<file path="src/rtl/muldiv_pkg.sv">
// Shared op codes, FSM states and constants for the HI/LO multiply/divide controller.
// Also provides the magnitude helper used when a signed divide feeds the unsigned divider.
package muldiv_pkg;

  typedef enum logic [2:0] {
    OP_MULT  = 3'b000,
    OP_MULTU = 3'b001,
    OP_DIV   = 3'b010,
    OP_DIVU  = 3'b011,
    OP_MTHI  = 3'b100,
    OP_MTLO  = 3'b101,
    OP_NOP6  = 3'b110,
    OP_NOP7  = 3'b111
  } op_e;

  typedef enum logic [1:0] {
    ST_IDLE     = 2'd0,
    ST_MUL_WAIT = 2'd1,
    ST_DIV_RUN  = 2'd2,
    ST_DIV_FIX  = 2'd3
  } state_e;

  localparam int          DIV_ITERS = 32;
  localparam logic [31:0] DIV0_QUOT = 32'hFFFF_FFFF;

  function automatic logic [31:0] mag32(input logic [31:0] x, input logic is_signed);
    return (is_signed && x[31]) ? (~x + 32'd1) : x;
  endfunction

endpackage

</file>
<file path="src/rtl/muldiv_div_iter.sv">
// 32-step restoring divider on unsigned operands; one quotient bit per clock after start.
// start loads the operands, last flags the final iteration edge, abort stops iterating.
module div_iter
  import muldiv_pkg::*;
(
  input  logic        clk,
  input  logic        rst_n,
  input  logic        start,
  input  logic        abort,
  input  logic [31:0] dividend,
  input  logic [31:0] divisor,
  output logic [31:0] quotient,
  output logic [31:0] remainder,
  output logic        last
);

  localparam logic [5:0] ITER_LAST = 6'(DIV_ITERS - 1);

  logic [31:0] quo_q, quo_d;
  logic [31:0] rem_q, rem_d;
  logic [31:0] dvs_q, dvs_d;
  logic [5:0]  cnt_q, cnt_d;
  logic        run_q, run_d;
  logic [32:0] trial;

  // Bit 32 of the trial subtraction is the borrow: set means restore.
  assign trial = {rem_q, quo_q[31]} - {1'b0, dvs_q};

  always_comb begin
    quo_d = quo_q;
    rem_d = rem_q;
    dvs_d = dvs_q;
    cnt_d = cnt_q;
    run_d = run_q;
    if (start) begin
      quo_d = dividend;
      rem_d = 32'd0;
      dvs_d = divisor;
      cnt_d = 6'd0;
      run_d = 1'b1;
    end else if (abort) begin
      run_d = 1'b0;
    end else if (run_q) begin
      if (!trial[32]) begin
        rem_d = trial[31:0];
        quo_d = {quo_q[30:0], 1'b1};
      end else begin
        rem_d = {rem_q[30:0], quo_q[31]};
        quo_d = {quo_q[30:0], 1'b0};
      end
      cnt_d = cnt_q + 6'd1;
      if (cnt_q == ITER_LAST) run_d = 1'b0;
    end
  end

  always_ff @(posedge clk or negedge rst_n) begin
    if (!rst_n) begin
      quo_q <= 32'd0;
      rem_q <= 32'd0;
      dvs_q <= 32'd0;
      cnt_q <= 6'd0;
      run_q <= 1'b0;
    end else begin
      quo_q <= quo_d;
      rem_q <= rem_d;
      dvs_q <= dvs_d;
      cnt_q <= cnt_d;
      run_q <= run_d;
    end
  end

  assign quotient  = quo_q;
  assign remainder = rem_q;
  assign last      = run_q && (cnt_q == ITER_LAST);

endmodule

</file>
<file path="src/rtl/muldiv_ctrl.sv">
// HI/LO sequencer: MULT commits MUL_LAT edges after accept, DIV 33 edges after, MTHI/MTLO at accept.
// req_ready is low whenever an operation is in flight or flush is high; the issue stage holds the request.
module muldiv_ctrl
  import muldiv_pkg::*;
#(
  parameter int MUL_LAT = 2
) (
  input  logic        clk,
  input  logic        rst_n,
  input  logic        req_valid,
  output logic        req_ready,
  input  logic [2:0]  req_op,
  input  logic [31:0] req_a,
  input  logic [31:0] req_b,
  input  logic        flush,
  output logic [31:0] mul_a,
  output logic [31:0] mul_b,
  input  logic [63:0] mul_z_s,
  input  logic [63:0] mul_z_u,
  output logic        busy,
  output logic        done,
  output logic [31:0] hi,
  output logic [31:0] lo
);

  localparam int             CW       = (MUL_LAT > 1) ? $clog2(MUL_LAT) : 1;
  localparam logic [CW-1:0]  CNT_INIT = CW'(MUL_LAT - 1);

  state_e        state_q, state_d;
  op_e           op_q, op_d;
  op_e           req_op_e;
  logic [31:0]   a_q, a_d, b_q, b_d;
  logic [31:0]   hi_q, hi_d, lo_q, lo_d;
  logic [CW-1:0] cnt_q, cnt_d;
  logic          busy_q, busy_d, done_q, done_d;

  logic          accept, div_start, is_sdiv_req;
  logic [31:0]   div_quo, div_rem;
  logic          div_last;
  logic          sdiv, q_neg, r_neg, div0;
  logic [31:0]   q_fix, r_fix;

  assign req_op_e    = op_e'(req_op);
  assign req_ready   = (state_q == ST_IDLE) && !flush;
  assign accept      = req_valid && req_ready;
  assign div_start   = accept && (req_op_e == OP_DIV || req_op_e == OP_DIVU);
  assign is_sdiv_req = (req_op_e == OP_DIV);

  div_iter u_div_iter (
    .clk       (clk),
    .rst_n     (rst_n),
    .start     (div_start),
    .abort     (flush),
    .dividend  (mag32(req_a, is_sdiv_req)),
    .divisor   (mag32(req_b, is_sdiv_req)),
    .quotient  (div_quo),
    .remainder (div_rem),
    .last      (div_last)
  );

  // The divider works on magnitudes; signs are restored here from the latched raw operands.
  assign sdiv  = (op_q == OP_DIV);
  assign q_neg = sdiv && (a_q[31] ^ b_q[31]);
  assign r_neg = sdiv && a_q[31];
  assign div0  = (b_q == 32'd0);
  assign q_fix = q_neg ? (~div_quo + 32'd1) : div_quo;
  assign r_fix = r_neg ? (~div_rem + 32'd1) : div_rem;

  always_comb begin
    state_d = state_q;
    op_d    = op_q;
    a_d     = a_q;
    b_d     = b_q;
    hi_d    = hi_q;
    lo_d    = lo_q;
    cnt_d   = cnt_q;
    done_d  = 1'b0;
    case (state_q)
      ST_IDLE: begin
        if (accept) begin
          op_d = req_op_e;
          a_d  = req_a;
          b_d  = req_b;
          case (req_op_e)
            OP_MULT, OP_MULTU: begin
              state_d = ST_MUL_WAIT;
              cnt_d   = CNT_INIT;
            end
            OP_DIV, OP_DIVU: state_d = ST_DIV_RUN;
            OP_MTHI: begin
              hi_d   = req_a;
              done_d = 1'b1;
            end
            OP_MTLO: begin
              lo_d   = req_a;
              done_d = 1'b1;
            end
            default: ;
          endcase
        end
      end
      ST_MUL_WAIT: begin
        if (cnt_q == '0) begin
          {hi_d, lo_d} = (op_q == OP_MULT) ? mul_z_s : mul_z_u;
          done_d       = 1'b1;
          state_d      = ST_IDLE;
        end else begin
          cnt_d = cnt_q - CW'(1);
        end
      end
      ST_DIV_RUN: begin
        if (div_last) state_d = ST_DIV_FIX;
      end
      ST_DIV_FIX: begin
        lo_d    = div0 ? DIV0_QUOT : q_fix;
        hi_d    = div0 ? a_q : r_fix;
        done_d  = 1'b1;
        state_d = ST_IDLE;
      end
      default: state_d = ST_IDLE;
    endcase
    if (flush) begin
      state_d = ST_IDLE;
      hi_d    = hi_q;
      lo_d    = lo_q;
      done_d  = 1'b0;
    end
    busy_d = (state_d != ST_IDLE);
  end

  always_ff @(posedge clk or negedge rst_n) begin
    if (!rst_n) begin
      state_q <= ST_IDLE;
      op_q    <= OP_MULT;
      a_q     <= 32'd0;
      b_q     <= 32'd0;
      hi_q    <= 32'd0;
      lo_q    <= 32'd0;
      cnt_q   <= '0;
      busy_q  <= 1'b0;
      done_q  <= 1'b0;
    end else begin
      state_q <= state_d;
      op_q    <= op_d;
      a_q     <= a_d;
      b_q     <= b_d;
      hi_q    <= hi_d;
      lo_q    <= lo_d;
      cnt_q   <= cnt_d;
      busy_q  <= busy_d;
      done_q  <= done_d;
    end
  end

  assign mul_a = a_q;
  assign mul_b = b_q;
  assign busy  = busy_q;
  assign done  = done_q;
  assign hi    = hi_q;
  assign lo    = lo_q;

endmodule
</file>
<file path="config.mk">
export PLATFORM = ihp-sg13g2
export DESIGN_NAME = muldiv_ctrl
export DESIGN_NICKNAME = d
export VERILOG_FILES = /design/src/rtl/muldiv_pkg.sv /design/src/rtl/muldiv_div_iter.sv /design/src/rtl/muldiv_ctrl.sv
export SDC_FILE = /design/constraint.sdc
export NUM_CORES = 1
export LEC_CHECK = 0
export BUFFER_PORTS_ARGS = -buffer_cell sg13g2_buf_2
export CORE_UTILIZATION = 30
export DETAILED_ROUTE_END_ITERATION = 7
export GPL_TIMING_DRIVEN = 0
export PLACE_DENSITY = 0.5
export SLEW_MARGIN = 20
export SYNTH_ARGS = -nofsm -noshare
export SYNTH_HDL_FRONTEND = slang
export SYNTH_SLANG_ARGS = --single-unit
export TNS_END_PERCENT = 100
</file>
<file path="constraint.sdc">
create_clock -name clk -period 2.7 [get_ports clk]
set_input_delay 0 -clock clk [delete_from_list [all_inputs] [get_ports clk]]
set_output_delay 0 -clock clk [all_outputs]
set_load 0.05 [all_outputs]
</file>
# Word-level counts from Yosys, hierarchy flattened
# Index checks and enable logic that the tools add are counted.
[totals] reg_bits=239 latchBits=0 ram_bits=0 romBits=0 memories=0
[op_classes] n_addsub=7 mul=0 n_div=0 magnitude_cmp=0 n_eq_ne=16 shifts=0 mux=45 bitwise_logic=6 n_reduce_logical=26
[op_table] operator="$mux W32" n=19
[op_table] operator="$pmux W32 S3" n=2
[op_table] operator="$add A32 B1 Y32 const B" n=4
[op_table] operator="$not A32 Y32" n=4
[op_table] operator="$mux W64" n=1
[op_table] operator="$sub A33 B32 Y33" n=1
[op_table] operator="$logic_not A32 Y1" n=1
[op_table] operator="$mux W6" n=3
[op_table] operator="$mux W1" n=12
[op_table] operator="$reduce_and A5 Y1" n=2
[op_table] operator="$eq A3 B2 Y1 const B" n=3
[op_table] operator="$logic_and A1 B1 Y1" n=8
[op_table] operator="$mux W2" n=4
[op_table] operator="$ne A2 B1 Y1 const B" n=4
[op_table] operator="$pmux W2 S4" n=1
[op_table] operator="$add A6 B1 Y6 const B" n=1
[op_table] operator="$eq A3 B3 Y1 const B" n=2
[op_table] operator="$eq A6 B5 Y1 const B" n=1
[op_table] operator="$logic_not A3 Y1" n=2
[op_table] operator="$reduce_bool A2 Y1" n=3
[op_table] operator="$reduce_or A2 Y1" n=3
[op_table] operator="$eq A2 B2 Y1 const B" n=2
[op_table] operator="$ne A2 B2 Y1 const B" n=2
[op_table] operator="$pmux W2 S2" n=1
[op_table] operator="13 further kinds" n=14

# Logic depth before layout (Yosys ltp)
[depth] word_depth=7 ltp_mapped=19 mapped_depth_nobuf=14

# Cells and area by module
# From an unflattened synthesis, not the netlist that was laid out.
[hier_totals] hier_cells=2029 hier_area_um2=30373.7
[by_module_without_submodules] module="muldiv_ctrl" n_inst=1 cells_each=1204 area_per_inst_um2=18322.8 seq_area_each_um2=6662.5
[by_module_without_submodules] module="div_iter" n_inst=1 cells_each=825 area_per_inst_um2=12050.9 seq_area_each_um2=5045.8

# Worst setup path after synthesis
# No wires, ideal clock.
[synth_timing] path_kind="reg-to-reg" startpoint="register u_div_iter.rem_q[9] (netlist: u_div_iter.remainder[9])" endpoint="register u_div_iter.rem_q[25] (netlist: u_div_iter.remainder[25])" arrival_time_ps=2294 required_time_ps=2576 setup_slack_ps=282 stages_incl_launch_ff=20 path_buffers=5 period_less_slack_ps=2418 path_cell_list="dfrbpq_1 -> buf_4 -> nor2b_1 -> buf_4 -> nor4_1 -> nand4_1 -> nor3_1 -> a221oi_1 -> a21o_1 -> a21oi_1 -> a22oi_1 -> nor4_1 -> mux2_1 -> buf_4 -> nand2_1 -> buf_4 -> buf_4 -> nand2_1 -> xor2_1 -> a21oi_1"
[synth_via] elab_chain_len=5
[synth_lines] element="from (decl)" line_no="muldiv_div_iter.sv:20" rtl="logic [31:0] rem_q, rem_d;"
[synth_lines] element="from (signal assigned)" line_no="muldiv_div_iter.sv:65" rtl="rem_q <= rem_d;"
[synth_lines] element="$sub A33 B32 Y33" line_no="muldiv_div_iter.sv:27" rtl="assign trial = {rem_q, quo_q[31]} - {1'b0, dvs_q};"
[synth_lines] element="$mux W32" line_no="muldiv_div_iter.sv:44" rtl="if (!trial[32]) begin"
[synth_lines] element="$mux W32" line_no="muldiv_div_iter.sv:43" rtl="end else if (run_q) begin"
[synth_lines] element="$mux W32" line_no="muldiv_div_iter.sv:41" rtl="end else if (abort) begin"
[synth_lines] element="$mux W32" line_no="muldiv_div_iter.sv:35" rtl="if (start) begin"
# No other way between the ends. The select of a mux whose other input is x is not followed.
# A chain may end at the register's enable or synchronous reset.

# Worst setup path after layout
[layout_timing] startpoint="input req_a[4]" endpoint="register u_div_iter.quo_q[31] (netlist: u_div_iter.quotient[31])"
[layout_via] elab_chain_len=4
[layout_lines] element="from (decl)" line_no="muldiv_ctrl.sv:13" rtl="input logic [31:0] req_a,"
[layout_lines] element="$not A32 Y32" line_no="muldiv_pkg.sv:27" rtl="return (is_signed && x[31]) ? (~x + 32'd1) : x;"
[layout_lines] element="$add A32 B1 Y32" line_no="muldiv_pkg.sv:27"
[layout_lines] element="$mux W32" line_no="muldiv_pkg.sv:27"
[layout_lines] element="$mux W32" line_no="muldiv_div_iter.sv:35"
[layout_lines] element="to (signal assigned)" line_no="muldiv_div_iter.sv:64" rtl="quo_q <= quo_d;"
[layout_lines] element="to (decl)" line_no="muldiv_div_iter.sv:19" rtl="logic [31:0] quo_q, quo_d;"
# No other way between the ends.

==> reports/qor.yml <==
status: "finished with violations"
failed_checks: "fanout limit"
multi_input_area_um2: 15600
yosysMostFrequentCell: "dfrbpq_1"
synth_nets: 2180
period_share_pct: 96.2
drive_above_1_share_pct: 17.5
synth_warnings: 1
synth_area_leaders: "dfrbpq_1 (40%), mux2_1 (8.5%), o21ai_1 (7.0%)"
vdd_ir_drop_max_mv: 9.66
cts.htree.levels: 3
grt_pass1_vias: 16200
wire_per_inst_um: 37.2
final_net_count: 2783
area.growth.synth_to_final_pct: 25.6
fillers: 6265
antenna_cells: 0
antenna_left: 0
portBuffers: 302
drt_iter0_drc: 1054
hold_viol: 0
power_density_nw_per_um2: 454
routed_wl_um: 96200
synth_cells: 1981
setup_viol: 0
taps: 0
dpl-instance-area_um2: 33200
grtUsageTotal_pct: 9.99
synth_area_um2: 29400
cp_max_fo: 5
p_leak_nw: 3950
clock_latency_ns: 0.28
fin_crit_ns: 2.60
crit_path_end_kind: "register"
avgSynthCellArea_um2: 14.8
grt_remaining_overflow: 0
gp_congestion: 0.523
dp_hpwl_um: 80200
initial_utilization_pct: 30.4
skew_ns: 0.0119
seqCellArea_um2: 11700
synth_top_area_cell: "dfrbpq_1"
synth_cell_types: 38
die-width_um: 348
dieArea_um2: 121000
crit_type: "in2reg"
rows: 82
clock_sinks: 239
power.total_mw: 16.8
vias: 16200
coreArea_um2: 96900
ys_seq_area_share_pct: 39.8
numCtsBuffers: 39
synthTopCellsByCount: "dfrbpq_1 (239), o21ai_1 (226), nand2_1 (222), buf_1 (200), nor2_1 (161)"
tns_ns: 0
relSlewSlack_pct: 80.7
drv_slew: 0
via_per_inst: 6.25
drv_fanout: 1
crit_path_start: "req_a[4]"
cts-root-buf: "buf_16"
ys_ff_latch: 239
finalInstanceArea_um2: 36900
required_ns: 2.84
cts_buffer_depth: 3
io_pins: 330
fmax_ghz: 0.385
dr.pass1.iters: 4
r2r_start: "u_div_iter.remainder[9]"
cts_tree: "built"
grt_max_degree: 11
whs_ns: 0.0440
grt_pass1_wl_um: 133000
cp.arrival_ns: 2.74
cap_violations: 0
drc: 0
path_clk_slew_ns: 0.03
hp-class: "in2reg"
worstMarginPinSlew_ns: 0.484
ys.flop_type: "dfrbpq_1"
hold_start: "req_b[0]"
antenna_found_initial: 0
post-synth-top-area-fraction_pct: 39.8
die_h_um: 348
crit_path_start_kind: "input port"
[worst max-delay path, cell delays in order]
cell           delay (ns)
dlygate4sd3_1        0.37
buf_2                0.09
inv_1                0.11
nand4_1              0.11
buf_2                0.12
nor4_2               0.12
buf_2                0.13
nand4_1              0.16
nand3b_1             0.25
buf_4                0.14
or4_1                0.16
buf_4                0.09
nor3_2               0.13
nand2b_2             0.10
nor4_2               0.17
nand2b_2             0.08
nor3_2               0.12
nor2b_2              0.13
o21ai_1              0.07
o21ai_1              0.08
[layer usage]
metal,vias to the layer above,wire length (µm),GRT usage (%)
Metal2,7641,45500,22.8
Metal1,8089,-,-
Metal4,2,4490,0.397
Metal5,-,5,0
Metal3,433,46200,17.3
[timing repair]
item                                    in CTS  in global routing
hold buffers                                64                  0
pin swaps                                   10                 33
endpoints found under the hold margin      122                  0
endpoints found under the setup margin      39                 38
resized for setup                           22                 55
setup buffers                               21                 41
[final cells by class]
cell class / count / area share, %
multi-input combinational: 1449 / 42.3
sequential: 239 / 31.7
timing repair buffer: 576 / 14.9
buffer: 226 / 5.24
clock buffer: 41 / 5.04
inverter: 53 / 0.796
clock inverter: 1 / 0.0147
[state kept, by name, indices dropped and copies added (netlist names)]
name                  cells
busy                      1
cnt_q                     1
done                      1
hi                       32
lo                       32
mul_a                    32
mul_b                    32
op_q                      3
state_q                   2
u_div_iter.cnt_q          6
u_div_iter.dvs_q         32
u_div_iter.quotient      32
u_div_iter.remainder     32
u_div_iter.run_q          1
[cell usage in the layout, fill, tap and decap left out, drive strengths merged, types with 16 or more instances in the layout]
cell and instances:
mux2 138, nand2 223, xnor2 103, nor2 161, o21ai 226, a21oi 162
nand4 19, nand2b 49, nand3 16, inv 54, buf 779, nor3 33
xor2 82, dlygate4sd3 62, nor2b 77, dfrbpq 239, a221oi 67, nor4 23
[per-stage QoR]
stage,util (%),instances,worst slack (ns)
after CTS,37.6,2560,-0.0552
after global placement,33.2,2283,-0.824
after floorplan,-,1981,0.282
after detailed placement,34.3,2433,-0.632
after global routing,38.1,2585,-0.0491
final,38.1,2585,0.103
[final timing paths]
path | endpoint | slack (ns) | cells past startpoint
setup / recovery | u_div_iter.quotient[31] | 0.10 | 20
hold / removal | u_div_iter.dvs_q[2] | 0.04 | 4
setup reg to reg | u_div_iter.remainder[15] | 0.10 | 22
hold reg to reg | u_div_iter.dvs_q[25] | 0.29 | 2
max in group asynchronous | hi[5] | 1.66 | 5
min in group asynchronous | u_div_iter.remainder[31] | 0.17 | 2
[cells by family after synthesis]
family | synth area share, %
multiplexers | 8.52
AO/OA/AOI/OAI | 15.9
flip-flops | 39.8
buffers and inverters | 7.69
XOR/XNOR | 9.13
AND/OR/NAND/NOR | 19.0
[power breakdown]
part | internal [mW] | total [mW] | switching (mW)
clock | 2.21 | 3.38 | 1.17
combinational | 2.91 | 6.91 | 3.99
sequential | 6.08 | 6.46 | 0.385
Note: power is estimated with default switching activity, not from simulation.
